File: src/rtl/mc_ctrl_pkg.sv
// Shared constants for the multicycle MIPS control sequencer:
// state encodings, opcode/funct values, ALUOp codes and mux selects.
package mc_ctrl_pkg;

  localparam logic [3:0] S_FETCH     = 4'd0;
  localparam logic [3:0] S_DECODE    = 4'd1;
  localparam logic [3:0] S_MEM_ADDR  = 4'd2;
  localparam logic [3:0] S_MEM_READ  = 4'd3;
  localparam logic [3:0] S_MEM_WB    = 4'd4;
  localparam logic [3:0] S_MEM_WRITE = 4'd5;
  localparam logic [3:0] S_R_EXEC    = 4'd6;
  localparam logic [3:0] S_R_WB      = 4'd7;
  localparam logic [3:0] S_I_EXEC    = 4'd8;
  localparam logic [3:0] S_I_WB      = 4'd9;
  localparam logic [3:0] S_BRANCH    = 4'd10;
  localparam logic [3:0] S_JUMP      = 4'd11;
  localparam logic [3:0] S_JAL       = 4'd12;
  localparam logic [3:0] S_JR        = 4'd13;
  localparam logic [3:0] S_TRAP      = 4'd14;

  localparam logic [5:0] OP_RTYPE = 6'h00;
  localparam logic [5:0] OP_J     = 6'h02;
  localparam logic [5:0] OP_JAL   = 6'h03;
  localparam logic [5:0] OP_BEQ   = 6'h04;
  localparam logic [5:0] OP_BNE   = 6'h05;
  localparam logic [5:0] OP_ADDI  = 6'h08;
  localparam logic [5:0] OP_ANDI  = 6'h0C;
  localparam logic [5:0] OP_ORI   = 6'h0D;
  localparam logic [5:0] OP_LUI   = 6'h0F;
  localparam logic [5:0] OP_LW    = 6'h23;
  localparam logic [5:0] OP_SW    = 6'h2B;

  localparam logic [5:0] FN_JR = 6'h08;

  localparam int ALU_ADD   = 0;
  localparam int ALU_SUB   = 1;
  localparam int ALU_ORI   = 2;
  localparam int ALU_ANDI  = 3;
  localparam int ALU_LUI   = 4;
  localparam int ALU_RTYPE = 7;

  localparam logic [1:0] RD_RT = 2'd0;
  localparam logic [1:0] RD_RD = 2'd1;
  localparam logic [1:0] RD_RA = 2'd2;

  localparam logic [1:0] M2R_ALU = 2'd0;
  localparam logic [1:0] M2R_MDR = 2'd1;
  localparam logic [1:0] M2R_PC  = 2'd2;

  localparam logic [1:0] SB_B   = 2'd0;
  localparam logic [1:0] SB_4   = 2'd1;
  localparam logic [1:0] SB_IMM = 2'd2;
  localparam logic [1:0] SB_BR  = 2'd3;

  localparam logic [1:0] PCS_ALU = 2'd0;
  localparam logic [1:0] PCS_OUT = 2'd1;
  localparam logic [1:0] PCS_JMP = 2'd2;
  localparam logic [1:0] PCS_A   = 2'd3;

endpackage

File: src/rtl/multicycle_control.sv
// Moore control sequencer for the multicycle MIPS core with
// memory wait handshake and an illegal-opcode halt state.
module multicycle_control
  import mc_ctrl_pkg::*;
#(
  parameter int ALUOP_WIDTH = 4
) (
  input  logic                   clk,
  input  logic                   reset,
  input  logic [5:0]             Opcode,
  input  logic [5:0]             Funct,
  input  logic                   Zero,
  input  logic                   MemReady,
  output logic                   PCWrite,
  output logic                   IorD,
  output logic                   MemRead,
  output logic                   MemWrite,
  output logic                   IRWrite,
  output logic                   RegWrite,
  output logic [1:0]             RegDst,
  output logic [1:0]             MemtoReg,
  output logic                   ALUSrcA,
  output logic [1:0]             ALUSrcB,
  output logic [ALUOP_WIDTH-1:0] ALUOp,
  output logic [1:0]             PCSource,
  output logic                   Halted
);

  logic [3:0] state_q, state_d;
  logic is_rx, is_jr, is_ls, is_imm, is_br;
  logic is_j, is_jal;

  assign is_rx  = (Opcode == OP_RTYPE) && (Funct != FN_JR);
  assign is_jr  = (Opcode == OP_RTYPE) && (Funct == FN_JR);
  assign is_ls  = (Opcode == OP_LW) || (Opcode == OP_SW);
  assign is_imm = (Opcode == OP_ADDI) || (Opcode == OP_ORI) ||
                  (Opcode == OP_ANDI) || (Opcode == OP_LUI);
  assign is_br  = (Opcode == OP_BEQ) || (Opcode == OP_BNE);
  assign is_j   = (Opcode == OP_J);
  assign is_jal = (Opcode == OP_JAL);

  always_ff @(posedge clk or posedge reset) begin
    if (reset) state_q <= S_FETCH;
    else       state_q <= state_d;
  end

  always_comb begin
    state_d = state_q;
    unique case (state_q)
      S_FETCH:     if (MemReady) state_d = S_DECODE;
      S_DECODE: begin
        unique case (1'b1)
          is_ls:   state_d = S_MEM_ADDR;
          is_jr:   state_d = S_JR;
          is_rx:   state_d = S_R_EXEC;
          is_imm:  state_d = S_I_EXEC;
          is_br:   state_d = S_BRANCH;
          is_j:    state_d = S_JUMP;
          is_jal:  state_d = S_JAL;
          default: state_d = S_TRAP;
        endcase
      end
      S_MEM_ADDR:
        state_d = (Opcode == OP_LW) ? S_MEM_READ : S_MEM_WRITE;
      S_MEM_READ:  if (MemReady) state_d = S_MEM_WB;
      S_MEM_WRITE: if (MemReady) state_d = S_FETCH;
      S_R_EXEC:    state_d = S_R_WB;
      S_I_EXEC:    state_d = S_I_WB;
      S_MEM_WB, S_R_WB, S_I_WB, S_BRANCH,
      S_JUMP, S_JAL, S_JR:
        state_d = S_FETCH;
      S_TRAP:      state_d = S_TRAP;
      default:     state_d = S_FETCH;
    endcase
  end

  // Everything is forced low while reset is held, including MemRead.
  always_comb begin
    PCWrite  = 1'b0;
    IorD     = 1'b0;
    MemRead  = 1'b0;
    MemWrite = 1'b0;
    IRWrite  = 1'b0;
    RegWrite = 1'b0;
    RegDst   = RD_RT;
    MemtoReg = M2R_ALU;
    ALUSrcA  = 1'b0;
    ALUSrcB  = SB_B;
    ALUOp    = ALUOP_WIDTH'(ALU_ADD);
    PCSource = PCS_ALU;
    Halted   = 1'b0;
    if (!reset) begin
      unique case (state_q)
        S_FETCH: begin
          MemRead = 1'b1;
          ALUSrcB = SB_4;
          IRWrite = MemReady;
          PCWrite = MemReady;
        end
        S_DECODE:   ALUSrcB = SB_BR;
        S_MEM_ADDR: begin
          ALUSrcA = 1'b1;
          ALUSrcB = SB_IMM;
        end
        S_MEM_READ: begin
          MemRead = 1'b1;
          IorD    = 1'b1;
        end
        S_MEM_WB: begin
          RegWrite = 1'b1;
          MemtoReg = M2R_MDR;
        end
        S_MEM_WRITE: begin
          MemWrite = 1'b1;
          IorD     = 1'b1;
        end
        S_R_EXEC: begin
          ALUSrcA = 1'b1;
          ALUOp   = ALUOP_WIDTH'(ALU_RTYPE);
        end
        S_R_WB: begin
          RegWrite = 1'b1;
          RegDst   = RD_RD;
        end
        S_I_EXEC: begin
          ALUSrcA = 1'b1;
          ALUSrcB = SB_IMM;
          unique case (Opcode)
            OP_ORI:  ALUOp = ALUOP_WIDTH'(ALU_ORI);
            OP_ANDI: ALUOp = ALUOP_WIDTH'(ALU_ANDI);
            OP_LUI:  ALUOp = ALUOP_WIDTH'(ALU_LUI);
            default: ALUOp = ALUOP_WIDTH'(ALU_ADD);
          endcase
        end
        S_I_WB:     RegWrite = 1'b1;
        S_BRANCH: begin
          ALUSrcA  = 1'b1;
          ALUOp    = ALUOP_WIDTH'(ALU_SUB);
          PCSource = PCS_OUT;
          PCWrite  = ((Opcode == OP_BEQ) && Zero) ||
                     ((Opcode == OP_BNE) && !Zero);
        end
        S_JUMP: begin
          PCWrite  = 1'b1;
          PCSource = PCS_JMP;
        end
        S_JAL: begin
          PCWrite  = 1'b1;
          PCSource = PCS_JMP;
          RegWrite = 1'b1;
          RegDst   = RD_RA;
          MemtoReg = M2R_PC;
        end
        S_JR: begin
          PCWrite  = 1'b1;
          PCSource = PCS_A;
        end
        S_TRAP:  Halted = 1'b1;
        default: ;
      endcase
    end
  end

endmodule

File: config.mk
export PLATFORM = asap7
export DESIGN_NAME = multicycle_control
export DESIGN_NICKNAME = d
export VERILOG_FILES = /design/src/rtl/mc_ctrl_pkg.sv /design/src/rtl/multicycle_control.sv
export SDC_FILE = /design/constraint.sdc
export NUM_CORES = 1
export LEC_CHECK = 0
export ABC_AREA = 1
export BUFFER_PORTS_ARGS = -buffer_cell BUFx4_ASAP7_75t_R
export CORE_MARGIN = 1
export CORE_UTILIZATION = 47
export CORNER = BC
export DETAILED_ROUTE_END_ITERATION = 10
export GPL_ROUTABILITY_DRIVEN = 0
export PLACE_DENSITY = 0.85
export SETUP_SLACK_MARGIN = 20.0
export SYNTH_ARGS = -nofsm -noshare
export SYNTH_HDL_FRONTEND = slang
export SYNTH_SLANG_ARGS = --single-unit
File: constraint.sdc
# times in ps, capacitances in fF
create_clock -name clk -period 390 [get_ports clk]
set_input_delay 39 -clock clk [delete_from_list [all_inputs] [get_ports clk]]
set_output_delay 39 -clock clk [all_outputs]
set_load 2 [all_outputs]
# After elaboration in Yosys (flattened, before gate mapping)
# Cells that the tools add are included.
# totals
regBits	4
input_bits	16
word_cells	84
# classes
n_eq_ne	29
n_mux	33
n_reduce_logical	21
# ops
op	n
4-bit case mux with 8 select lines	1
6-bit by 4-bit equality test with 1-bit output (second input constant)	5
4-bit equality test (second input constant)	7
4-bit case mux with 7 select lines	1
3-bit case mux with 3 select lines	2
4-bit by 3-bit equality test with 1-bit output (second input constant)	4
1-bit 2-to-1 mux	15
6-bit by 2-bit equality test with 1-bit output (second input constant)	2
6-bit by 3-bit equality test with 1-bit output (second input constant)	2
6-bit equality test (second input constant)	2
4-bit 2-to-1 mux	3
2-bit case mux with 3 select lines	2
4-bit by 2-bit equality test with 1-bit output (second input constant)	2
2-bit 2-to-1 mux	4
2-bit case mux with 2 select lines	2
2-bit OR reduction	4
4-bit OR reduction	2
6-bit zero test	1
1-bit logical OR	6
3-bit 2-to-1 mux	2
2-bit inequality test (second input constant)	3
6-bit by 4-bit inequality test with 1-bit output (second input constant)	1
4-bit by 1-bit equality test with 1-bit output (second input constant)	1
1-bit logical AND	4
5 further kinds	5

# Logic depth before layout (Yosys ltp)
# Gate-level depths: netlist of the first run.
# depth
depth_word	6
ltp_mapped	9
mapped_depth_nobuf	9

# Worst setup path after synthesis of the first run
# Ideal clock, no wire load.
# synth_timing
path_type	reg-to-output
startpoint	reg state_q[0]
endpoint	out ALUOp[1]
arrival_time_ps	155.0
required_ps	351.0
path_slack_ps	196.0
stages_incl_launch_ff	7
path_buffers	0
cell_sequence	DFFASRHQNx1 -> INVx1 -> NOR2x1 -> AND3x1 -> OAI21x1 -> INVx1 -> OA21x2
# synth_via
elab_chain_len	3
elab_cells_between_ends	5
cone_classes	eq/ne: 3; mux: 2
# synth_rtl
item	line_no	text
start, declared	multicycle_control.sv:29	logic [3:0] state_q, state_d;
start signal, assigned	multicycle_control.sv:44	else state_q <= state_d;
4-bit equality test or 4-bit by 3-bit equality test with 1-bit output (tied branches)	multicycle_control.sv:93	unique case (state_q)
3-bit case mux with 3 select lines (*)	multicycle_control.sv:93	
3-bit 2-to-1 mux (*)	multicycle_control.sv:92	if (!reset) begin
end, declared	multicycle_control.sv:24	output logic [ALUOP_WIDTH-1:0] ALUOp,
# Every way passes the cells marked *; elsewhere a longest branch is shown, timed or not.

# Worst setup path after layout of the first run
# Ends and elaborated chain as after synthesis.

==> results of run 1 <==
logic make-up after synthesis:
logic type	after synthesis	share of synthesized area
AND/OR/NAND/NOR	70	0.502
AO/OA/AOI/OAI	32	0.268
flip-flops	4	0.116
other	2	0.00671
buffers and inverters	25	0.106
layer usage:
| layer | vias up | wire [um] |
|---|---|---|
| M6 | 0 | 0 |
| M5 | 0 | 12 |
| M4 | 15 | 30 |
| M2 | 565 | 85 |
| M7 | - | 0 |
| M1 | 496 | - |
| M3 | 73 | 131 |
worst max-delay path, cell delays in order (launching register included):
cell	delay [ps]
DFFASRHQNx1	56
INVx1	20
NOR2x1	25
AND3x1	30
OAI21x1	8
INVx1	11
OA21x2	16
BUFx4	18
cell usage after synthesis:
| master | count |
|---|---|
| NAND3x1 | 2 |
| OR3x1 | 1 |
| AO21x1 | 8 |
| BUFx6f | 1 |
| INVx4 | 1 |
| OA211x2 | 1 |
| NOR2x1 | 25 |
| OA21x2 | 5 |
| AND4x1 | 1 |
| BUFx2 | 2 |
| NOR3x1 | 2 |
| TIELOx1 | 1 |
| AOI22x1 | 1 |
| AND2x2 | 13 |
| AND2x4 | 1 |
| NAND2x1 | 14 |
| OA22x2 | 1 |
| AO221x1 | 1 |
| AOI21x1 | 5 |
| TIEHIx1 | 1 |
| OR4x1 | 2 |
| AND5x1 | 1 |
| AO21x2 | 1 |
| OAI21x1 | 9 |
| AND3x1 | 8 |
| BUFx3 | 2 |
| INVx1 | 19 |
| DFFASRHQNx1 | 4 |
through the flow:
step	hold WS (ps)	instances	power, W	util
after floorplan	47.2	136	0.000182	-
after global placement	51.2	203	0.000219	0.643
after detailed placement	52.0	203	0.000221	0.643
after CTS	42.2	206	0.000238	0.651
after global routing	44.6	206	0.000245	0.651
final	43.6	206	0.000237	0.651
power by group:
part | leakage, nW | internal [W] | switching [W] | total [W]
combinational | 10.6 | 0.0000867 | 0.0000951 | 0.000182
sequential | 0.450 | 0.0000259 | 0.0000134 | 0.0000393
clock | 0.130 | 0.0000101 | 0.00000594 | 0.0000160
worst max-delay path by stage:
stage	start	end	slack, ps	cells past startpoint
3_3_place_gp	state_q[0]	ALUOp[1]	173	7
6_report	state_q[0]	ALUOp[1]	140	7
5_1_grt	state_q[0]	ALUOp[1]	135	7
4_1_cts	state_q[0]	ALUOp[1]	142	7
2_1_floorplan	state_q[0]	ALUOp[1]	196	6
3_5_place_dp	state_q[0]	ALUOp[1]	169	7
area by class of cell:
type                    instances  area (sq um)
clock buffers                   3         0.219
fillers                       166          9.37
inverters                      20         0.919
multi-input cells             102          10.0
flip-flops and latches          4          1.52
well taps                      38          1.11
tie cells                       5         0.219
repair buffers                 34          3.47
==> results.yml, run 1 <==
place:
  postPlaceCellArea_sq_um: 17.3
  place_ws_ps: 169
  io_buffers: 34
  hpwl_um: 233
worst_setup_path:
  crit_path_max_fanout: 7
  endpoint_kind: "output pin"
  cp_data_required_time_ps: 351
  reg2reg_slack_ps: 197
  rr_startpoint: "state_q[1]"
  r2r_cells: 7
  critical_path.reg2reg.endpoint: "state_q[2]"
  arrival_ps: 211
  cp-start-kind: "register"
  path_class: "register to output pin"
sta:
  drv_slew: 0
  post-route-period-util: 0.640
  hold_viol: 0
  tightest_slew_ps: 80.0
  fin_worst_skew_ps: 0.786
  fin_tns_setup_ps: 0
  fmax_ghz: 4.01
  slew_headroom: 0.750
  layout_setup_ws_ps: 140
  fin_crit_ps: 250
  setup_viol: 0
  rsz0062_at_grt: "no"
grt:
  m2_usage: 0.115
  first_global_vias: 1110
  grt_first_pass_wirelength_um: 441
  grt_usage: 0.0637
  overflow: 0
  busiest_layer: "M3"
  use_m4: 0.0276
  grtUsagem3: 0.139
  grt_max_degree: 16
cells_and_area:
  area_growth_pct: 34.2
  final_common_cell: "BUFx4"
  diodes: 0
  largest_register_ffs: 4
  regMostFlops: "state_q"
  fin_area_sq_um: 17.5
  layout_common_cells: "BUFx4, NOR2x1, INVx1"
  fin_nets: 186
  reg_top3: "state_q (4)"
  drive_gt1_frac: 0.357
power_and_ir_drop:
  peakVddDrop_mv: 6.77
  leakage_nw: 11.2
  powerDensity_mw_per_mm2: 13600
die:
  start_util: 0.485
  die_w_um: 7.27
  io_pins: 36
  rows: 19
  die_y_um: 7.27
  die-area_sq_um: 52.8
  core_area_sq_um: 26.9
clock_tree:
  tritoncts: "done"
  ctsResizeCount: 0
  clk_latency_ps: 25
  clock_sinks: 4
  cts_buffer_depth: 2
  cts_hold_buffers: 0
  post-cts-setup-buffer-count: 0
  path_clk_slew_ps: 7
  h-tree-depth: 1
  cts.root.buffer_cell: "BUFx2"
  cts_buffers: 3
synth:
  synth.avg_cell_area_sq_um: 0.0980
  synthTopCellsByArea: "NOR2x1, DFFASRHQNx1, NAND2x1, AND2x2, OAI21x1"
  synth_top_cell_by_area: "NOR2x1"
  ys_seq_area_frac: 0.116
  yosys_register_bits: 4
  syn_area_sq_um: 13.0
  syn_inst: 133
  ys_warn_count: 1
  synth_top_area_share: 0.168
  ys_types: 28
drt:
  first_iter_violations: 9
  drc_errors: 0
  final_antenna_net_count: 0
  dr.pass1.iters: 2
  drt-total-wl_um: 259
  post_drt_wl_per_cell_um: 1.26
  avgViaCountPerCell: 5.58
  vias: 1149
worst_hold_path:
  hold_path.class: "primary input to asynchronous set/reset pin"
run_status:
  run_status: "complete, no violations"
job:
  cap_viol_max_count: 0
(Power assumes the default switching activity.)
==> run 2: changes to the inputs <==
- ABC_AREA: 1 -> 0
- PLACE_DENSITY: 0.85 -> 0.84
- clock period: 390 -> 260 ps (I/O delays scaled with it)
==> run 2 against run 1 <==
Core utilization decreased by 0.73 points. Non-clock buffer count increased by 5. Area after synthesis increased by 5.8%. Clock-buffer cell count unchanged. Wire length increased by 18%. Combinational power increased by 97%. Sequential power increased by 47%. Die area increased by 4.2%. Final area increased by 0.92%. Highest routed layer unchanged. Setup slack got worse by 110 ps. Cell count decreased by 4.4%.
==> results.yml, run 2 <==
run_status:
  run_status: "complete, no violations"
cells_and_area:
  multiInputGateArea_sq_um: 9.90
  fin_area_sq_um: 17.7
  largest_register_ffs: 4
  fill_cells: 164
  regMostFlops: "state_q"
  regArea_sq_um: 1.52
  final_common_cell: "BUFx4"
  layout_common_cells: "BUFx4, INVx1, NAND2x1"
  reg_top3: "state_q (4)"
  area_growth_pct: 28.0
  stdcell_count: 197
  fin_nets: 177
  diodes: 0
  drive_gt1_frac: 0.421
synth:
  syn_inst: 130
  async_flop_share: 1.00
  synth_top_area_share: 0.110
  synthTopCellsByArea: "DFFASRHQNx1, NAND2x1, OR3x1, OR4x1, BUFx2"
  ys_seq_area_frac: 0.110
  synthMostInstantiatedCell: "INVx1"
  yosys_register_bits: 4
  syn_area_sq_um: 13.8
  synth_flop_cell: "DFFASRHQNx1"
  ys_types: 36
  synth.avg_cell_area_sq_um: 0.106
  ys_warn_count: 1
  synth_common_cells: "INVx1, NAND2x1, OR3x1"
  synth_top_cell_by_area: "DFFASRHQNx1"
clock_tree:
  cts.root.buffer_cell: "BUFx2"
  post-cts-setup-buffer-count: 0
  cts_buffers: 3
  tritoncts: "done"
  path_clk_slew_ps: 8
  ctsResizeCount: 0
  clock_sinks: 4
  clk_latency_ps: 25
  cts_buffer_depth: 2
  cts_hold_buffers: 0
  h-tree-depth: 1
grt:
  grt_max_degree: 19
  overflow: 0
  grt_usage: 0.0677
  grt_first_pass_wirelength_um: 519
  first_global_vias: 1182
worst_setup_path:
  cp_slowest_cell: "DFFASRHQNx1"
  r2r_cells: 6
  path_class: "register to output pin"
  rr_startpoint: "state_q[2]"
  max_stage_delay_ps: 50
  critPathBufInv: 2
  crit_chain: "BUFx3, NAND2x2, OR4x1, OA22x2, NOR2x1, BUFx4"
  endpoint_kind: "output pin"
  reg2reg_slack_ps: 61
  cp-start-kind: "register"
  critical_path.reg2reg.endpoint: "state_q[0]"
  cp_data_required_time_ps: 234
  arrival_ps: 201
  crit_family: "simple AND/OR/NAND/NOR gates"
  crit_path_max_fanout: 13
job:
  cap_viol_max_count: 0
sta:
  timing.hold.ws_ps: 23.4
  hold_viol: 0
  fin_worst_skew_ps: 1.30
  fmax_ghz: 4.41
  tightest_slew_ps: 72.9
  drv_slew: 0
  slew_headroom: 0.772
  fin_tns_setup_ps: 0
  rsz0062_at_grt: "no"
  setup_viol: 0
  fin_crit_ps: 227
  post-route-period-util: 0.872
drt:
  dr.pass1.iters: 2
  m2Wirelength_um: 106
  post_drt_wl_per_cell_um: 1.55
  drt-total-wl_um: 305
  wl_m4_um: 30
  final_antenna_net_count: 0
  dr_wl_m3_um: 155
  first_iter_violations: 44
  vias: 1288
  avgViaCountPerCell: 6.54
  drc_errors: 0
power_and_ir_drop:
  leakage_nw: 10.9
  powerDensity_mw_per_mm2: 24900
  peakVddDrop_mv: 13.8
die:
  core_area_sq_um: 27.4
  die-area_sq_um: 55.0
  io_pins: 36
  die_y_um: 7.42
  die_w_um: 7.42
  rows: 19
  start_util: 0.503
worst_hold_path:
  hold_path.class: "primary input to asynchronous set/reset pin"
place:
  io_buffers: 34
  placed_cells: 194
  postPlaceCellArea_sq_um: 17.4
  hpwl_um: 248
-- run 2: cell count changes after synthesis, moves of 4 or more --
cell     change
OA211x2      +4
BUFx2        +7
NOR2x1      -21
INVx1        -5
AND2x2      -11
OR3x1        +9
AND4x1       +4
OAI21x1      -8
OR4x1        +5
OR5x1        +4
-- run 2: logic make-up (layout without fill, tap and decap cells) --
kind of cell / after synthesis / in the layout / share of synthesized area
AO/OA/AOI/OAI: 28 / 28 / 0.253
XOR/XNOR: 5 / 5 / 0.0592
buffers and inverters: 33 / 59 / 0.166
flip-flops: 4 / 4 / 0.110
other: 2 / 5 / 0.00634
AND/OR/NAND/NOR: 58 / 58 / 0.406
-- run 2: metal layers --
| metal | GRT usage | vias up | share of wire |
|---|---|---|---|
| M5 | 0.0251 | 0 | 0.043 |
| M7 | 0 | - | 0 |
| M1 | - | 510 | - |
| M2 | 0.152 | 666 | 0.35 |
| M6 | 0 | 0 | 0 |
| M3 | 0.135 | 93 | 0.51 |
| M4 | 0.0167 | 19 | 0.098 |
-- run 2: area by class of cell --
type / count / share of cell area
multi-input cells: 91 / 0.561
repair buffers: 39 / 0.221
flip-flops and latches: 4 / 0.0859
well taps: 38 / 0.0628
inverters: 17 / 0.0446
clock buffers: 3 / 0.0124
tie cells: 5 / 0.0124
-- run 2: power by group --
part / internal, W / switching, W
Combinational: 0.000174 / 0.000184
Clock: 0.0000152 / 0.00000928
Sequential: 0.0000387 / 0.0000189
Total: 0.000228 / 0.000212
-- run 2: stage by stage --
| stage | setup WS, ps | power, W | util |
|---|---|---|---|
| finish | 33.3 | 0.000440 | 0.644 |
| global route | 29.1 | 0.000455 | 0.644 |
| CTS | 35.0 | 0.000440 | 0.644 |
| detailed placement | 62.4 | 0.000415 | 0.636 |
| global placement | 65.1 | 0.000410 | 0.636 |
| floorplan | 85.7 | 0.000360 | - |
-- run 2: worst reg2reg max path: cells and delay by family, from the launching register on --
kind,cells,stage delay (ps)
compound gates,2,29
buf+inv,1,30
flops,1,50
simple gates,3,77
-- run 2: worst max-delay path by stage --
stage	start	endpoint	slack, ps	depth (start not counted)
finish	state_q[2]	ALUOp[0]	33	6
global route	state_q[0]	PCWrite	29	5
CTS	state_q[2]	ALUOp[0]	35	6
detailed placement	state_q[2]	ALUOp[0]	62	6
global placement	state_q[2]	state_q[0]	65	6
floorplan	state_q[1]	RegDst[1]	86	6
==> run 3: changes to the inputs <==
- CELL_PAD_IN_SITES_DETAIL_PLACEMENT: unset -> 1
- CELL_PAD_IN_SITES_GLOBAL_PLACEMENT: unset -> 1
- CORE_UTILIZATION: 47 -> 34
- CTS_CLUSTER_SIZE: unset -> 28
- PLACE_DENSITY: 0.84 -> 0.86
- clock period: 260 -> 188 ps (I/O delays scaled with it)
==> run 3 against run 2 <==
The run now ends with negative setup slack unresolved. Power is 74% higher. Via count is 6.4% higher. Largest cell class unchanged. Sequential share of layout area is 1.1 points lower. Sequential cell count stayed put. Worst hold slack worse by 5.8 ps. Global-route usage is 0.64 points higher. First-iteration DRC count is 50% lower. Largest power group unchanged. Clock power is 41% higher. Core utilization is 13 points lower. Register-to-register slack worse by 58 ps. Clock-buffer cell count stayed put. Critical path type unchanged.
==> results.yml, run 3 (synthesis results as in run 2) <==
place:
  io_buffers: 34
  place_ws_ps: 6.53
  hpwl_um: 302
  placed_cells: 206
clock_tree:
  clk_latency_ps: 26
  cts.root.buffer_cell: "BUFx2"
  cts_buffer_depth: 2
  h-tree-depth: 1
  cts_hold_buffers: 0
  path_clk_slew_ps: 8
  clock_sinks: 4
  tritoncts: "done"
  cts_buffers: 3
power_and_ir_drop:
  powerDensity_mw_per_mm2: 37900
  p_seq_frac: 0.090
  clkPwrFrac: 0.045
  peakVddDrop_mv: 7.54
  p_comb_frac: 0.865
  leakage_nw: 13.5
  p_sw_frac: 0.452
  switchingPower_w: 0.000346
  p_int_w: 0.000419
worst_setup_path:
  rr_startpoint: "state_q[2]"
  critical_path.reg2reg.endpoint: "state_q[0]"
  crit_chain: "BUFx6f, NAND2x2, OR4x1, OA22x2, NOR2x1, BUFx4f"
  cp-startpoint: "state_q[2]"
  max_stage_delay_ps: 50
  cp_data_required_time_ps: 169
  r2r_cells: 6
  arrival_ps: 180
  cp-start-kind: "register"
  cp_slowest_cell: "DFFASRHQNx1"
  crit_path_end: "ALUOp[0]"
  path_class: "register to output pin"
  endpoint_kind: "output pin"
  crit_path_max_fanout: 6
  reg2reg_slack_ps: 3
cells_and_area:
  largest_register_ffs: 4
  area_growth_pct: 46.1
  regMostFlops: "state_q"
  diodes: 0
  final_common_cell: "BUFx4"
  reg_top3: "state_q (4)"
  stdcell_count: 219
  fin_nets: 191
  layout_common_cells: "BUFx4, INVx1, NAND2x1"
  utilization: 0.514
  drive_gt1_frac: 0.491
sta:
  post-route-period-util: 1.06
  hold_viol: 0
  rsz0062_at_grt: "yes"
  fmax_ghz: 5.03
  drv_slew: 0
  layout_setup_ws_ps: -10.8
  fin_crit_ps: 199
  tightest_slew_ps: 47.3
  timing.hold.ws_ps: 17.6
  fin_tns_setup_ps: -62.5
  fin_worst_skew_ps: 1.21
  slew_headroom: 0.852
  setup_viol: 10
die:
  die-area_sq_um: 70.0
  start_util: 0.352
  rows: 23
  io_pins: 36
  die_y_um: 8.37
  die_w_um: 8.37
  core_area_sq_um: 39.2
drt:
  first_iter_violations: 22
  avgViaCountPerCell: 6.26
  dr.pass1.iters: 3
  post_drt_wl_per_cell_um: 1.86
  drt-total-wl_um: 407
  drc_errors: 0
  final_antenna_net_count: 0
  vias: 1370
run_status:
  run_status: "complete, but fails checks"
  violations: "negative setup slack"
grt:
  grt_first_pass_wirelength_um: 654
  first_global_vias: 1385
  overflow: 0
  grt_max_degree: 19
  grt_usage: 0.0741
worst_hold_path:
  hold_path.class: "primary input to asynchronous set/reset pin"
job:
  cap_viol_max_count: 0
==> run 3: layout make-up <==
type / instances / area (sq um)
Tap cell: 46 / 1.34
Timing Repair Buffer: 53 / 5.89
Fill cell: 310 / 19.1
Multi-Input combinational cell: 91 / 10.1
Tie cell: 5 / 0.219
Sequential cell: 4 / 1.52
Clock buffer: 3 / 0.219
Inverter: 17 / 0.831
==> run 3: worst max-delay path, delay by kind of cell, from the launching register on <==
| kind | cells | cell delay, ps |
|---|---|---|
| flip-flops | 1 | 50 |
| AO/OA/AOI/OAI | 1 | 20 |
| buffers and inverters | 2 | 35 |
| AND/OR/NAND/NOR | 3 | 48 |
==> run 3: per-stage QoR <==
step                      total power (W)  area, sq um
after global routing             0.000788         20.1
after detailed placement         0.000616         18.3
after global placement           0.000609         18.3
after CTS                        0.000747         19.9
final                            0.000764         20.1
after floorplan                  0.000498         13.9
==> run 3: worst min path at each step <==
stage / from / end / slack [ps]
4_1_cts: reset / state_q[2] / 17
6_report: reset / state_q[2] / 18
3_3_place_gp: reset / state_q[2] / 43
2_1_floorplan: reset / state_q[0] / 16
3_5_place_dp: reset / state_q[2] / 43
5_1_grt: reset / state_q[2] / 19
==> run 3: routing by layer <==
| layer | GRT usage | routed length [um] |
|---|---|---|
| M4 | 0.0133 | 25 |
| M2 | 0.146 | 138 |
| M5 | 0.0337 | 23 |
| M7 | 0 | 0 |
| M3 | 0.165 | 220 |
| M6 | 0 | 0 |
==> run 3: what timing repair did <==
action,CTS,global route
pin swaps,8,8
gates cloned,1,0
endpoints found under the hold margin,0,0
endpoints found under the setup margin,20,22
setup buffers,9,0
gates resized for setup,19,7
==> run 3: power by group through the flow <==
stage          sequential (W)  clock (W)  combinational [W]
3_3_place_gp        0.0000659          0           0.000543
6_report            0.0000686  0.0000345           0.000661
4_1_cts             0.0000678  0.0000341           0.000645
5_1_grt             0.0000695  0.0000364           0.000682
3_5_place_dp        0.0000662          0           0.000550
2_1_floorplan       0.0000593          0           0.000438
